## src/rtl/alu_share_arbiter.sv

```systemverilog
// alu_share_arbiter
// Shares one external combinational 64-bit ALU between two requesters
// (0 = pipeline EX stage, 1 = auxiliary unit). Each cycle at most one
// eligible request is granted. Its operands and control code are driven to
// the ALU, and the ALU output is captured into that requester's response
// register.
//
// Build option:
//   ALU_ARB_FIXED_PRIO_EN - when defined, requester 0 always wins contention
//                           and no last-grant state exists (requester 1 may
//                           starve). When undefined, contention is resolved
//                           round-robin.
module alu_share_arbiter #(
    parameter int DATA_W = 64
) (
    input  logic              clk,
    input  logic              rst,

    input  logic              req0_valid,
    output logic              req0_ready,
    input  logic [DATA_W-1:0] req0_a,
    input  logic [DATA_W-1:0] req0_b,
    input  logic [3:0]        req0_op,

    input  logic              req1_valid,
    output logic              req1_ready,
    input  logic [DATA_W-1:0] req1_a,
    input  logic [DATA_W-1:0] req1_b,
    input  logic [3:0]        req1_op,

    output logic              rsp0_valid,
    input  logic              rsp0_ready,
    output logic [DATA_W-1:0] rsp0_result,
    output logic              rsp0_zero,
    output logic              rsp0_err,

    output logic              rsp1_valid,
    input  logic              rsp1_ready,
    output logic [DATA_W-1:0] rsp1_result,
    output logic              rsp1_zero,
    output logic              rsp1_err,

    output logic [DATA_W-1:0] alu_in1,
    output logic [DATA_W-1:0] alu_in2,
    output logic [3:0]        alu_cnt,
    input  logic [DATA_W-1:0] alu_result,
    input  logic              alu_zero
);

    localparam logic [3:0] OP_AND  = 4'b0000;
    localparam logic [3:0] OP_OR   = 4'b0001;
    localparam logic [3:0] OP_ADD  = 4'b0010;
    localparam logic [3:0] OP_SUB  = 4'b0110;
    localparam logic [3:0] OP_PASS = 4'b0111;

    // True for the ALU control codes the external ALU actually implements.
    function automatic logic f_op_legal(input logic [3:0] op);
        case (op)
            OP_AND, OP_OR, OP_ADD, OP_SUB, OP_PASS: f_op_legal = 1'b1;
            default:                                f_op_legal = 1'b0;
        endcase
    endfunction

    // Per-requester views so the response logic can be generated once.
    logic              w_req_valid [2];
    logic              w_rsp_ready [2];
    logic              w_elig      [2];
    logic              w_gnt       [2];

    logic              r_rsp_valid  [2];
    logic [DATA_W-1:0] r_rsp_result [2];
    logic              r_rsp_zero   [2];
    logic              r_rsp_err    [2];

    logic [DATA_W-1:0] w_sel_a;
    logic [DATA_W-1:0] w_sel_b;
    logic [3:0]        w_sel_op;
    logic              w_sel_legal;

    assign w_req_valid[0] = req0_valid;
    assign w_req_valid[1] = req1_valid;
    assign w_rsp_ready[0] = rsp0_ready;
    assign w_rsp_ready[1] = rsp1_ready;

    // A requester may only win if its response slot is free or being drained now.
    generate
        for (genvar gi = 0; gi < 2; gi++) begin : g_elig
            assign w_elig[gi] = w_req_valid[gi] && (!r_rsp_valid[gi] || w_rsp_ready[gi]);
        end
    endgenerate

`ifdef ALU_ARB_FIXED_PRIO_EN
    // Fixed priority: requester 0 always wins; no grant while in reset.
    always_comb begin
        w_gnt[0] = !rst && w_elig[0];
        w_gnt[1] = !rst && w_elig[1] && !w_elig[0];
    end
`else
    // r_last_grant: 1 means requester 1 won most recently, so 0 wins next tie.
    logic r_last_grant;

    // Round-robin: on contention the requester that did not win last time wins.
    always_comb begin
        w_gnt[0] = !rst && w_elig[0] && (!w_elig[1] || r_last_grant);
        w_gnt[1] = !rst && w_elig[1] && (!w_elig[0] || !r_last_grant);
    end

    // Remember the last winner; only grants move it.
    always_ff @(posedge clk) begin
        if (rst) begin
            r_last_grant <= 1'b1;
        end else if (w_gnt[0]) begin
            r_last_grant <= 1'b0;
        end else if (w_gnt[1]) begin
            r_last_grant <= 1'b1;
        end
    end
`endif

    assign req0_ready = w_gnt[0];
    assign req1_ready = w_gnt[1];

    // Operand mux: idle drives zeros and a harmless add so the ALU sees no stale data.
    always_comb begin
        w_sel_a  = '0;
        w_sel_b  = '0;
        w_sel_op = OP_ADD;
        if (w_gnt[1]) begin
            w_sel_a  = req1_a;
            w_sel_b  = req1_b;
            w_sel_op = req1_op;
        end else if (w_gnt[0]) begin
            w_sel_a  = req0_a;
            w_sel_b  = req0_b;
            w_sel_op = req0_op;
        end
    end

    assign w_sel_legal = f_op_legal(w_sel_op);
    assign alu_in1     = w_sel_a;
    assign alu_in2     = w_sel_b;
    assign alu_cnt     = w_sel_legal ? w_sel_op : OP_ADD;

    // Response registers: load on grant (undefined ops flagged), clear on drain.
    generate
        for (genvar gi = 0; gi < 2; gi++) begin : g_rsp
            always_ff @(posedge clk) begin
                if (rst) begin
                    r_rsp_valid[gi]  <= 1'b0;
                    r_rsp_result[gi] <= '0;
                    r_rsp_zero[gi]   <= 1'b0;
                    r_rsp_err[gi]    <= 1'b0;
                end else if (w_gnt[gi]) begin
                    r_rsp_valid[gi] <= 1'b1;
                    if (w_sel_legal) begin
                        r_rsp_result[gi] <= alu_result;
                        r_rsp_zero[gi]   <= alu_zero;
                        r_rsp_err[gi]    <= 1'b0;
                    end else begin
                        r_rsp_result[gi] <= '0;
                        r_rsp_zero[gi]   <= 1'b1;
                        r_rsp_err[gi]    <= 1'b1;
                    end
                end else if (w_rsp_ready[gi]) begin
                    r_rsp_valid[gi] <= 1'b0;
                end
            end
        end
    endgenerate

    assign rsp0_valid  = r_rsp_valid[0];
    assign rsp0_result = r_rsp_result[0];
    assign rsp0_zero   = r_rsp_zero[0];
    assign rsp0_err    = r_rsp_err[0];
    assign rsp1_valid  = r_rsp_valid[1];
    assign rsp1_result = r_rsp_result[1];
    assign rsp1_zero   = r_rsp_zero[1];
    assign rsp1_err    = r_rsp_err[1];

endmodule
```

## config.mk

```make
export PLATFORM = ihp-sg13g2
export DESIGN_NAME = alu_share_arbiter
export DESIGN_NICKNAME = d
export VERILOG_FILES = /design/src/rtl/alu_share_arbiter.sv
export SDC_FILE = /design/constraint.sdc
export NUM_CORES = 1
export LEC_CHECK = 0
export BUFFER_PORTS_ARGS = -buffer_cell sg13g2_buf_2
export CORE_ASPECT_RATIO = 0.7
export CORE_UTILIZATION = 43
export DETAILED_ROUTE_END_ITERATION = 10
export GPL_ROUTABILITY_DRIVEN = 0
export PLACE_DENSITY = 0.95
export SYNTH_ARGS = -nofsm -noshare
export SYNTH_HDL_FRONTEND = slang
export SYNTH_SLANG_ARGS = --single-unit
export TNS_END_PERCENT = 20
```

## constraint.sdc

```tcl
create_clock -name clk -period 1.45 [get_ports clk]
set_input_delay 0.145 -clock clk [delete_from_list [all_inputs] [get_ports clk]]
set_output_delay 0.145 -clock clk [all_outputs]
set_load 0.01 [all_outputs]
```

==> run summary, run 1 <==
The run finished, with violations left. The final reports fail on max-fanout violations, negative setup slack. The layout has 960 filler cells.

The cell family contributing the most delay on the critical path is buffers and inverters. Max-cap violations in this run came to 0. The number of buffers inserted by port buffering works out to 601. The count of synthesis-stage warnings from yosys is 1.

Compared with the post-synthesis result, the final layout area differs by 84.7%. The tools report the first-pass GRT wire length as 95,400 um. After technology mapping, the gate count stands at 775. Internal power comes to 9.80 mW. The run gives 0 as the number of inserted diodes.

The post-synthesis cell type with the largest combined area is sg13g2_dfrbpq_1. The tools report the kind of start point of the critical path as a flip-flop. The number of synthesized register bits works out to 135. Top routing layer in use: Metal5.

Of all nets on the critical path, the largest fanout is 8. The core region is 30,000 um2. By instance count, the cell type seen most on the critical path is sg13g2_buf_16. From bottom edge to top edge, the die measures 181 um. Summing internal, switching and leakage power gives 12.5 mW. The pin count of the biggest net entering global routing was 17. The class of the most critical hold timing path is in -> reg. The half-perimeter wire length after placement came out at 54,300 um. The tools report the net count of the finished layout as 2,089. Dividing the detail-routed wire length by the instance count gives 43.1 um. The worst slew margin relative to its limit is 91.3%, and the DRC violation count after routing is 0. The switching share of total power came out at 21.6%. Clock input transition at the sequential cells of the worst setup and hold paths: 30 ps.

During tapcell insertion the tool placed 0 well taps. Max-fanout violation count: 1. The static leakage power is 665 nW, and the routed wire length on Metal4 is 13,100 um. Dividing the final minimum period by the clock period gives 132%. The slowest stage of the critical path is the sg13g2_dfrbpq_2 cell. Across every metal layer, demand over resource in global routing totals 20.0%. The worst setup path category is reg -> out.

For the routed via count, the log shows 11.4k. Ranked by total cell area, the synthesized netlist is headed by sg13g2_dfrbpq_1, sg13g2_a21o_1, sg13g2_a22oi_1, sg13g2_and2_1, sg13g2_inv_1. The total routed wirelength came out at 75,800 um.

The achievable frequency is 521 MHz. The clock sink count is 135, and the worst setup slack after layout is -469 ps. After synthesis, the mean cell area works out to 17.0 um2. The die span in x came out at 244 um. The I/O pin count is 603. Type of destination of the critical path: an output pin. The part of the total power dissipated in combinational logic was 17.7%; the count of final hold-check violations was 0. For the pin with the worst max-slew slack, the measured transition is 218 ps. The tools report the data arrival time at the worst-slack endpoint as 1770 ps.

Setup repair after global routing could not meet its margin everywhere. The initial antenna violation count is 2, and the power density normalized to cell area is 514 nW/um2. The logs give 3 for the buffer levels on the longest clock path and 81.1% for the share of the core filled with cells. The count of nets left with antenna violations once routing finished came out at 0.

Summed over all nets, wire length on Metal3 after detailed routing comes to 28,000 um. The share of the synthesized area in the top cell type was 50.3%; the routed length on Metal2 was 33,800 um. The worst path in the final design needs a cycle of 1920 ps, including I/O delays and setup.

The buffers plus inverters on the worst setup path works out to 10. The die covers 44,300 um2. The initial utilization of the core area, before any placement, comes to 43.9%. Walking the worst path, the cells encountered are buf_8, nor2b_2, a221oi_1, buf_1, nand2b_1, inv_2, buf_8, buf_16, buf_16, buf_16, buf_16, a22oi_1, inv_1, buf_2. The max-slew violation count is 0.

In the routed layout, each cell is associated on average with a via count of 6.47. In this run the number of H-tree levels came out at 5. In this run, the clock network consumes 38.5% of the power. The clock reaches the later pin of the worst-skew pair after 380 ps. The number of setup violations in the final report was 265. Clock skew on the completed layout was measured at 10.3 ps. Summing all multi-input logic gate instances after layout gives 4790 um2.

The logs give 49 for the TritonCTS buffer count and 50.3% for the sequential-to-total area share from yosys stat. CTS placed an instance of sg13g2_buf_8 at the clock tree root. The standard-cell row count is 38, and the count of cell types in the netlist is 26. The logs give 0 for the total overflow reported by the global router and 0.00665 V for the largest voltage drop on the vdd net. The share of post-route cells with drive strength above 1 is 44.6%. The area of all sequential standard cells was 6620 um2; the power spent charging and discharging nets was 2.70 mW. The detailed router finished its first iteration with 1,607 violations.

In this run, flip-flops and latches consume 43.8% of the power. The total iterations of the first detailed-routing run is 7. For this run, the slowest stage of the critical path takes 200 ps. TritonCTS built the clock tree. The via count of the first global-routing pass is 10.3k. The endpoint required time on the critical path was 1310 ps; the cell area after technology mapping was 13,200 um2.
final timing paths:
check / startpoint / to / slack (ps) / cells past startpoint
worst min-delay path: alu_zero / r_rsp_zero[0] / 60 / 3
worst max-delay path: r_last_grant / alu_in1[20] / -470 / 14
worst min register to register: r_rsp_err[0] / r_rsp_err[0] / 320 / 2
worst max register to register: r_last_grant / r_rsp_result[0][22] / -300 / 14
cell usage in the layout (no fill, tap or decap), drive strengths merged:
cell type    instances
nand2b               7
inv                141
or4                  1
buf                841
dlygate4sd3         64
o21ai                3
nand3                1
a21oi                2
nand3b               1
tiehi              135
and2               129
nor3                 7
a22oi              131
nand2                8
a21o               129
nor2b                5
nor2                10
a221oi               6
nor4                 2
tielo                1
dfrbpq             135
cell type report:
cell class              instances  share of cell area (%)
clock buffers                  49                    6.19
clock inverters                 7                   0.157
inverters                     134                    3.01
multi-input cells             442                    19.7
flip-flops and latches        135                    27.2
tie cells                     136                    4.06
repair buffers                856                    39.7
flip-flops by register name, indices dropped and copies added (netlist names):
signal	count
r_rsp_result	128
r_rsp_err	2
r_rsp_valid	2
r_rsp_zero	2
r_last_grant	1
power groups by stage:
stage | logic [mW] | registers (mW) | clock network (mW)
global placement | 1.64 | 5.48 | 0
global route | 2.30 | 5.48 | 4.99
finish | 2.21 | 5.47 | 4.81
floorplan | 0.664 | 5.51 | 0
CTS | 1.96 | 5.46 | 4.71
detailed placement | 1.70 | 5.49 | 0
timing repair:
item	in CTS	in global routing
pin swaps	91	63
hold endpoints to repair	123	0
setup buffers	33	22
resized for setup	87	43
endpoints found under the setup margin	253	266
hold buffers	64	0
cells by family after synthesis:
logic type,Yosys count,synth area share (%)
and+or+nand+nor,171,11.9
other,2,0.110
AOI/OAI and AO/OA,271,24.3
DFF,135,50.3
buffers and inverters,196,13.5
layer usage:
metal,track usage (%),vias to the layer above
Metal1,-,4551
Metal2,49.1,5378
Metal3,26.7,1285
Metal4,7.08,159
Metal5,0.142,-
worst min-delay path, cell delays in order:
cell and delay (ps):
sg13g2_buf_2 70, sg13g2_nor4_1 50, sg13g2_nor3_1 80
stage by stage:
step | setup TNS, ps | hold WS, ps | instance area (um2) | instances | setup WS (ps)
2_1_floorplan | 0 | 269 | 14100 | 909 | 119
3_3_place_gp | -2720 | 287 | 20300 | 1594 | -61.3
3_5_place_dp | -54920 | 305 | 20300 | 1599 | -539
4_1_cts | -71620 | 40.4 | 23800 | 1748 | -346
5_1_grt | -106970 | 54.9 | 24300 | 1759 | -573
6_report | -79480 | 61.5 | 24300 | 1759 | -469
Yosys cell counts, drive strengths merged:
master	n
nor2	10
a21oi	2
nand2	8
and2	129
dfrbpq	135
tielo	1
tiehi	1
nor3	7
nor2b	5
inv	134
nand3b	1
a22oi	131
buf	62
a221oi	6
nand2b	7
o21ai	3
a21o	129
or4	1
nand3	1
nor4	2
No activity file was read; power rests on OpenSTA's default activity.
==> run 2: changes to the inputs <==
- REMOVE_ABC_BUFFERS: not set -> 1
==> run summary, run 2 (synthesized netlist as in run 1, its figures left out) <==
The instance area at placement was 20,100 um2 (was 20,300 um2). Clock tree root buffer cell: sg13g2_buf_8 (unchanged). The residual antenna-violating net count after detailed routing was 0 (unchanged); the max-fanout violation count was 1 (unchanged).

The run gives 0 (unchanged) as the DRC violation count after routing. Class of the most critical hold timing path: in -> reg (unchanged). The area of all placed cells without fillers is 24,200 um2 (was 24,300 um2). The final critical path time including I/O delays and setup is 1820 ps (was 1920 ps). The switching share of total power was 21.8% (was 21.6%). The post-route fraction of the period consumed by the critical path came out at 125% (was 132%). The clock sink count came out at 135 (unchanged). Kind of start point of the critical path: a flip-flop (unchanged). The die span in x was 244 um (unchanged); the pin count of the biggest net entering global routing was 17 (unchanged). Violations in the final reports: max-fanout violations, negative setup slack (unchanged).

The run finished, with violations left. Most frequent cells in the layout: sg13g2_buf_2, sg13g2_inv_1, sg13g2_tiehi (unchanged). The run gives 942 (was 960) as the fill cell instance count of the final layout.

For the I/O pin count, the log shows 603 (unchanged). TritonCTS built the clock tree. Setup repair after global routing could not meet its margin everywhere.

The run gives 9.79 mW (was 9.80 mW) as the internal power of the cells. The tools report the total iterations of the first detailed-routing run as 5 (was 7). The number of flip-flops under the largest register name works out to 128 (unchanged). The top register by number of flip-flops was r_rsp_result (unchanged). The logs give 30,000 um2 (unchanged) for the total core area and 42.2 ps (was 61.5 ps) for the worst hold slack across all endpoints. The TritonCTS buffer count is 49 (unchanged). The net count of the finished layout was 2,072 (was 2,089); the die extent in y was 181 um (unchanged). Leading cell type in the layout, fill and taps excluded: sg13g2_buf_2 (unchanged). The initial antenna violation count was 0 (was 2); the final setup skew was 11.6 ps (was 10.3 ps). The logs give 1670 ps (was 1770 ps) for the data arrival time at the worst-slack endpoint and 265 (unchanged) for the number of setup violations in the final report.

The run gives 6620 um2 (unchanged) as the area of all sequential standard cells. The tools report the first-pass GRT wire length as 89,500 um (was 95,400 um). The worst setup path category was reg -> out (unchanged).

The run gives -63,380 ps (was -79,480 ps) as the post-route setup TNS. The worst setup slack after layout is -366 ps (was -469 ps), and the maximum fanout along the worst path is 8 (unchanged). The buffer levels on the longest clock path is 3 (unchanged), and the number of inserted diodes is 0 (unchanged). The logs give 5 (unchanged) for the CTS H-tree depth and 43.8% (about the same) for the relative contribution of sequential cells to total power. Total overflow reported by the global router: 0 (unchanged).

The achievable frequency is 551 MHz (was 521 MHz), and the clock power share is 38.7% (was 38.5%). Power density normalized to cell area: 517 nW/um2 (was 514 nW/um2). The tools report the part of the total power dissipated in combinational logic as 17.5% (was 17.7%). The clock input transition at the sequential cells of the worst setup and hold paths is 30 ps (about the same). The count of maximum capacitance violations is 0 (unchanged), and the share of post-route cells with drive strength above 1 is 45.0% (was 44.6%).

The global routing usage summed across all routing layers came out at 18.4% (was 20.0%). The area added between synthesis and finish works out to 84.1% (was 84.7%). The max-slew violation count was 0 (unchanged).

Number of DRC markers after the initial detailed-route iteration: 1,183 (was 1,607). The run gives 9,938 (was 10.3k) as the via count of the first global-routing pass. The endpoint required time on the critical path was 1310 ps (about the same); the routed via count was 10.9k (was 11.4k). The half-perimeter wire length after placement came out at 46,100 um (was 54,300 um). The run gives 4780 um2 (was 4790 um2) as the area of the multi-input gates. The run gives 0 (unchanged) as the count of final hold-check violations. The area of the die was 44,300 um2 (unchanged).

The run gives 370 ps (was 380 ps) as the later-pin clock latency in the skew report. The total routed wirelength is 69,800 um (was 75,800 um). Worst slew margin relative to its limit: 90.4% (was 91.3%). The transition time at the pin with the least slew margin is 242 ps (was 218 ps), and the number of buffers inserted by port buffering is 601 (unchanged). The via density per instance was 6.28 (was 6.47); the average wire length per cell after detail routing was 40.1 um (was 43.1 um). The standard-cell row count is 38 (unchanged).

The static leakage power was 679 nW (was 665 nW); the share of the core filled with cells was 80.8% (was 81.1%). The type of destination of the critical path is an output pin (unchanged). Initial standard-cell utilization of the core: 43.9% (unchanged). The number of tap cells inserted came out at 0 (unchanged). The placement-stage worst setup slack came out at -230 ps (was -539 ps). The largest voltage drop on the vdd net came out at 0.0126 V (was 0.00665 V). The run gives 2.73 mW (was 2.70 mW) as the power spent charging and discharging nets.
## run 2: per-layer routing
| metal | track usage, % | vias up | routed length [um] |
|---|---|---|---|
| Metal1 | - | 4519 | - |
| Metal5 | 0 | - | 170 |
| Metal2 | 47.2 | 5275 | 33200 |
| Metal3 | 25.8 | 1111 | 26900 |
| Metal4 | 3.03 | 30 | 9590 |
## run 2: layout make-up
class | instances | area share, %
multi-input cells | 442 | 19.7
flip-flops and latches | 135 | 27.3
repair buffers | 839 | 39.5
clock buffers | 49 | 6.21
clock inverters | 7 | 0.157
inverters | 134 | 3.05
tie cells | 136 | 4.07
## run 2: timing repair
item                                   4_1_cts  5_1_grt
setup endpoints to repair                  263      265
cloned                                       0        0
pin swaps                                  122       68
gates resized for setup                    109       45
setup buffers                               21       12
endpoints found under the hold margin      124        0
hold buffers                                64        0
## run 2: power by group through the flow
stage          Combinational (mW)  Clock (mW)  Sequential, mW
6_report                     2.19        4.85            5.48
5_1_grt                      2.28        5.02            5.49
4_1_cts                      1.95        4.70            5.46
3_5_place_dp                 1.64           0            5.49
3_3_place_gp                 1.59           0            5.48
2_1_floorplan               0.537           0            5.51
## run 2: final timing paths
check | start | end | slack (ps) | cells past startpoint
setup reg to reg | r_rsp_valid[1] | r_rsp_result[0][34] | -330 | 13
setup / recovery | r_rsp_valid[1] | alu_in2[52] | -370 | 11
hold reg to reg | r_rsp_err[1] | r_rsp_err[1] | 310 | 2
hold / removal | alu_zero | r_rsp_zero[0] | 40 | 3
## run 2: per-stage QoR
step,cells,power (mW)
floorplan,847,6.05
global placement,1597,7.07
detailed placement,1598,7.13
CTS,1736,12.1
global route,1742,12.8
finish,1742,12.5
## run 2: critical path, stage by stage (launching register included)
cell             delay [ps]
sg13g2_dfrbpq_2         200
sg13g2_nand2b_2          80
sg13g2_a221oi_1         140
sg13g2_buf_2            120
sg13g2_nand2b_1         110
sg13g2_inv_2             80
sg13g2_buf_16           100
sg13g2_buf_16            90
sg13g2_buf_16            70
sg13g2_a22oi_1          100
sg13g2_inv_1             90
sg13g2_buf_2            110
==> run 3: changes to the inputs <==
==> constraint.sdc (replaced) <==
create_clock -name clk -period 1.45 [get_ports clk]
set_input_delay 0.2175 -clock clk [delete_from_list [all_inputs] [get_ports clk]]
set_output_delay 0.2175 -clock clk [all_outputs]
set_load 0.01 [all_outputs]
==> run summary, run 3 (synthesized netlist as in run 1, its figures left out) <==
The area added between synthesis and finish is 73.6% (was 84.1%). The global routing usage summed across all routing layers is 16.8% (was 18.4%). For the via count of the first global-routing pass, the log shows 9,483 (was 9,938). Type of destination of the critical path: an output pin (unchanged).

The largest voltage drop on the vdd net was 0.0359 V (was 0.0126 V). For the share of the core filled with cells, the log shows 76.2% (was 80.8%). The tools report the Metal4 demand-to-capacity share in global routing as 2.15% (was 3.03%). The final setup skew is 9.26 ps (was 11.6 ps). The transition time at the pin with the least slew margin is 226 ps (was 242 ps), and the relative contribution of sequential cells to total power is 44.8% (was 43.8%).

The routed via count was 9,743 (was 10.9k). For the I/O pin count, the log shows 603 (unchanged). The die span in x was 244 um (unchanged). The count of final hold-check violations was 0 (unchanged).

For the internal power of the cells, the log shows 9.65 mW (was 9.79 mW). The total core area was 30,000 um2 (unchanged). The post-route fraction of the period consumed by the critical path came out at 127% (was 125%). The buffer levels on the longest clock path is 3 (unchanged). For the total overflow reported by the global router, the log shows 0 (unchanged). The tools report the initial antenna violation count as 0 (unchanged). The number of buffers inserted by port buffering came out at 601 (unchanged).

The max-slew violation count was 0 (unchanged); the average wire length per cell after detail routing was 35.8 um (was 40.1 um). For the total routed wirelength, the log shows 60,400 um (was 69,800 um). The run gives 1,154 (was 942) as the fill cell instance count of the final layout. The half-perimeter wire length after placement is 47,000 um (was 46,100 um). The part of the total power dissipated in combinational logic was 15.9% (was 17.5%).

The worst setup path category was reg -> out (unchanged). The logs give 43.9% (unchanged) for the initial standard-cell utilization of the core and -275 ps (was -230 ps) for the placement-stage worst setup slack. The CTS H-tree depth was 5 (unchanged). The clock power share is 39.3% (was 38.7%), and the power density normalized to cell area is 534 nW/um2 (was 517 nW/um2). The later-pin clock latency in the skew report is 370 ps (about the same).

The final critical path time including I/O delays and setup is 1850 ps (was 1820 ps), and the number of setup violations in the final report is 265 (unchanged). The run gives 0 (unchanged) as the number of tap cells inserted. The clock input transition at the sequential cells of the worst setup and hold paths works out to 30 ps (about the same). The logs give 38.6 ps (was 42.2 ps) for the worst hold slack across all endpoints and 24.6% (was 25.8%) for the Metal3 usage in global routing. The die extent in y is 181 um (unchanged).

The slack of the worst reg-to-reg path came out at -260 ps (was -330 ps). Kind of start point of the critical path: a flip-flop (unchanged). Leading cell type in the layout, fill and taps excluded: sg13g2_buf_2 (unchanged).

The via density per instance was 5.78 (was 6.28). The run gives 1230 ps (was 1310 ps) as the endpoint required time on the critical path. The top register by number of flip-flops was r_rsp_result (unchanged). Violations in the final reports: max-fanout violations, negative setup slack (unchanged).

For the pin count of the biggest net entering global routing, the log shows 17 (unchanged). Most frequent cells in the layout: sg13g2_buf_2, sg13g2_inv_1, sg13g2_tiehi (unchanged). The number of buffers inserted for hold repair after clock tree synthesis came out at 0 (was 64). Achievable frequency: 542 MHz (was 551 MHz). Busiest metal layer after global routing: Metal2 (unchanged). The DRC violation count after routing is 0 (unchanged), and the overall power after layout is 12.2 mW (was 12.5 mW). Max-fanout violation count: 1 (unchanged).

The clock tree root buffer cell is sg13g2_buf_8 (unchanged). The area of the die is 44,300 um2 (unchanged). The share of post-route cells with drive strength above 1 is 46.6% (was 45.0%), and the power spent charging and discharging nets is 2.55 mW (was 2.73 mW).

The logs give 2,015 (was 2,072) for the net count of the finished layout and 38 (unchanged) for the standard-cell row count. Number of flip-flops under the largest register name: 128 (unchanged). The tools report the number of DRC markers after the initial detailed-route iteration as 807 (was 1,183). The run gives 42.6% (was 47.2%) as the global-route Metal2 utilization.

The first-pass GRT wire length is 82,500 um (was 89,500 um). The TritonCTS buffer count was 49 (unchanged). For the static leakage power, the log shows 705 nW (was 679 nW). The number of inserted diodes came out at 0 (unchanged). The switching share of total power came out at 20.9% (was 21.8%).

The flow ran to the end, but the final reports show violations. The logs give 0 (unchanged) for the count of maximum capacitance violations and 91.0% (was 90.4%) for the worst slew margin relative to its limit. Setup repair after global routing could not meet its margin everywhere.

The total iterations of the first detailed-routing run came out at 4 (was 5). Class of the most critical hold timing path: in -> reg (unchanged). TritonCTS built the clock tree. The residual antenna-violating net count after detailed routing was 0 (unchanged). The maximum fanout along the worst path is 7 (was 8). The clock sink count is 135 (unchanged).

Data arrival time at the worst-slack endpoint: 1630 ps (was 1670 ps). The worst setup slack after layout was -397 ps (was -366 ps).
==> run 3: cell count changes in the layout (fill, tap and decap cells not counted), sizes merged <==
cell	change
buf	+7
dlygate4sd3	-64
==> run 3: power groups by stage <==
stage	clock, mW	sequential (mW)	combinational, mW
floorplan	0	5.51	0.537
detailed placement	0	5.49	1.71
CTS	4.75	5.46	1.83
global placement	0	5.48	1.65
global route	4.97	5.48	2.05
finish	4.79	5.47	1.94
==> run 3: cell type report <==
type	instances	area, um2	area share [%]
Clock inverter	7	38.1	0.167
Clock buffer	49	1500	6.58
Inverter	134	735	3.22
Timing Repair Buffer	782	8160	35.7
Multi-Input combinational cell	442	4810	21.0
Tie cell	136	987	4.32
Sequential cell	135	6620	29.0
==> run 3: worst paths after layout <==
path	startpoint	endpoint	cells past startpoint
max	r_rsp_valid[1]	alu_in1[12]	11
min	alu_result[18]	r_rsp_result[0][18]	2
max reg2reg	r_rsp_valid[1]	r_rsp_result[0][38]	12
min reg2reg	r_last_grant	r_last_grant	2
==> run 3: metal layers <==
metal	up-vias	wire length (um)
Metal5	-	70
Metal4	12	4890
Metal3	639	24700
Metal2	4688	30700
Metal1	4404	-
==> run 3: what timing repair did <==
item,4_1_cts,5_1_grt
setup buffers,18,12
endpoints found under the hold margin,0,0
pin swaps,28,32
gates resized for setup,58,38
setup endpoints to repair,263,266
==> run 3: through the flow <==
stage                     setup TNS [ps]  area, um2  instances
after floorplan                  -230140      13100        847
after global placement            -25230      20500       1610
after detailed placement          -36650      20500       1611
after CTS                         -62530      22600       1685
after global routing              -86400      22900       1685
final                             -64790      22900       1685
==> run 3: worst max-delay path, stage by stage, from the launching register on <==
cell and delay [ps]:
sg13g2_dfrbpq_2 190, sg13g2_buf_4 80, sg13g2_a221oi_1 150, sg13g2_buf_2 130, sg13g2_nand2b_1 80, sg13g2_inv_2 40, sg13g2_buf_8 90, sg13g2_buf_4 120
sg13g2_buf_1 100, sg13g2_a22oi_1 110, sg13g2_inv_1 60, sg13g2_buf_2 90
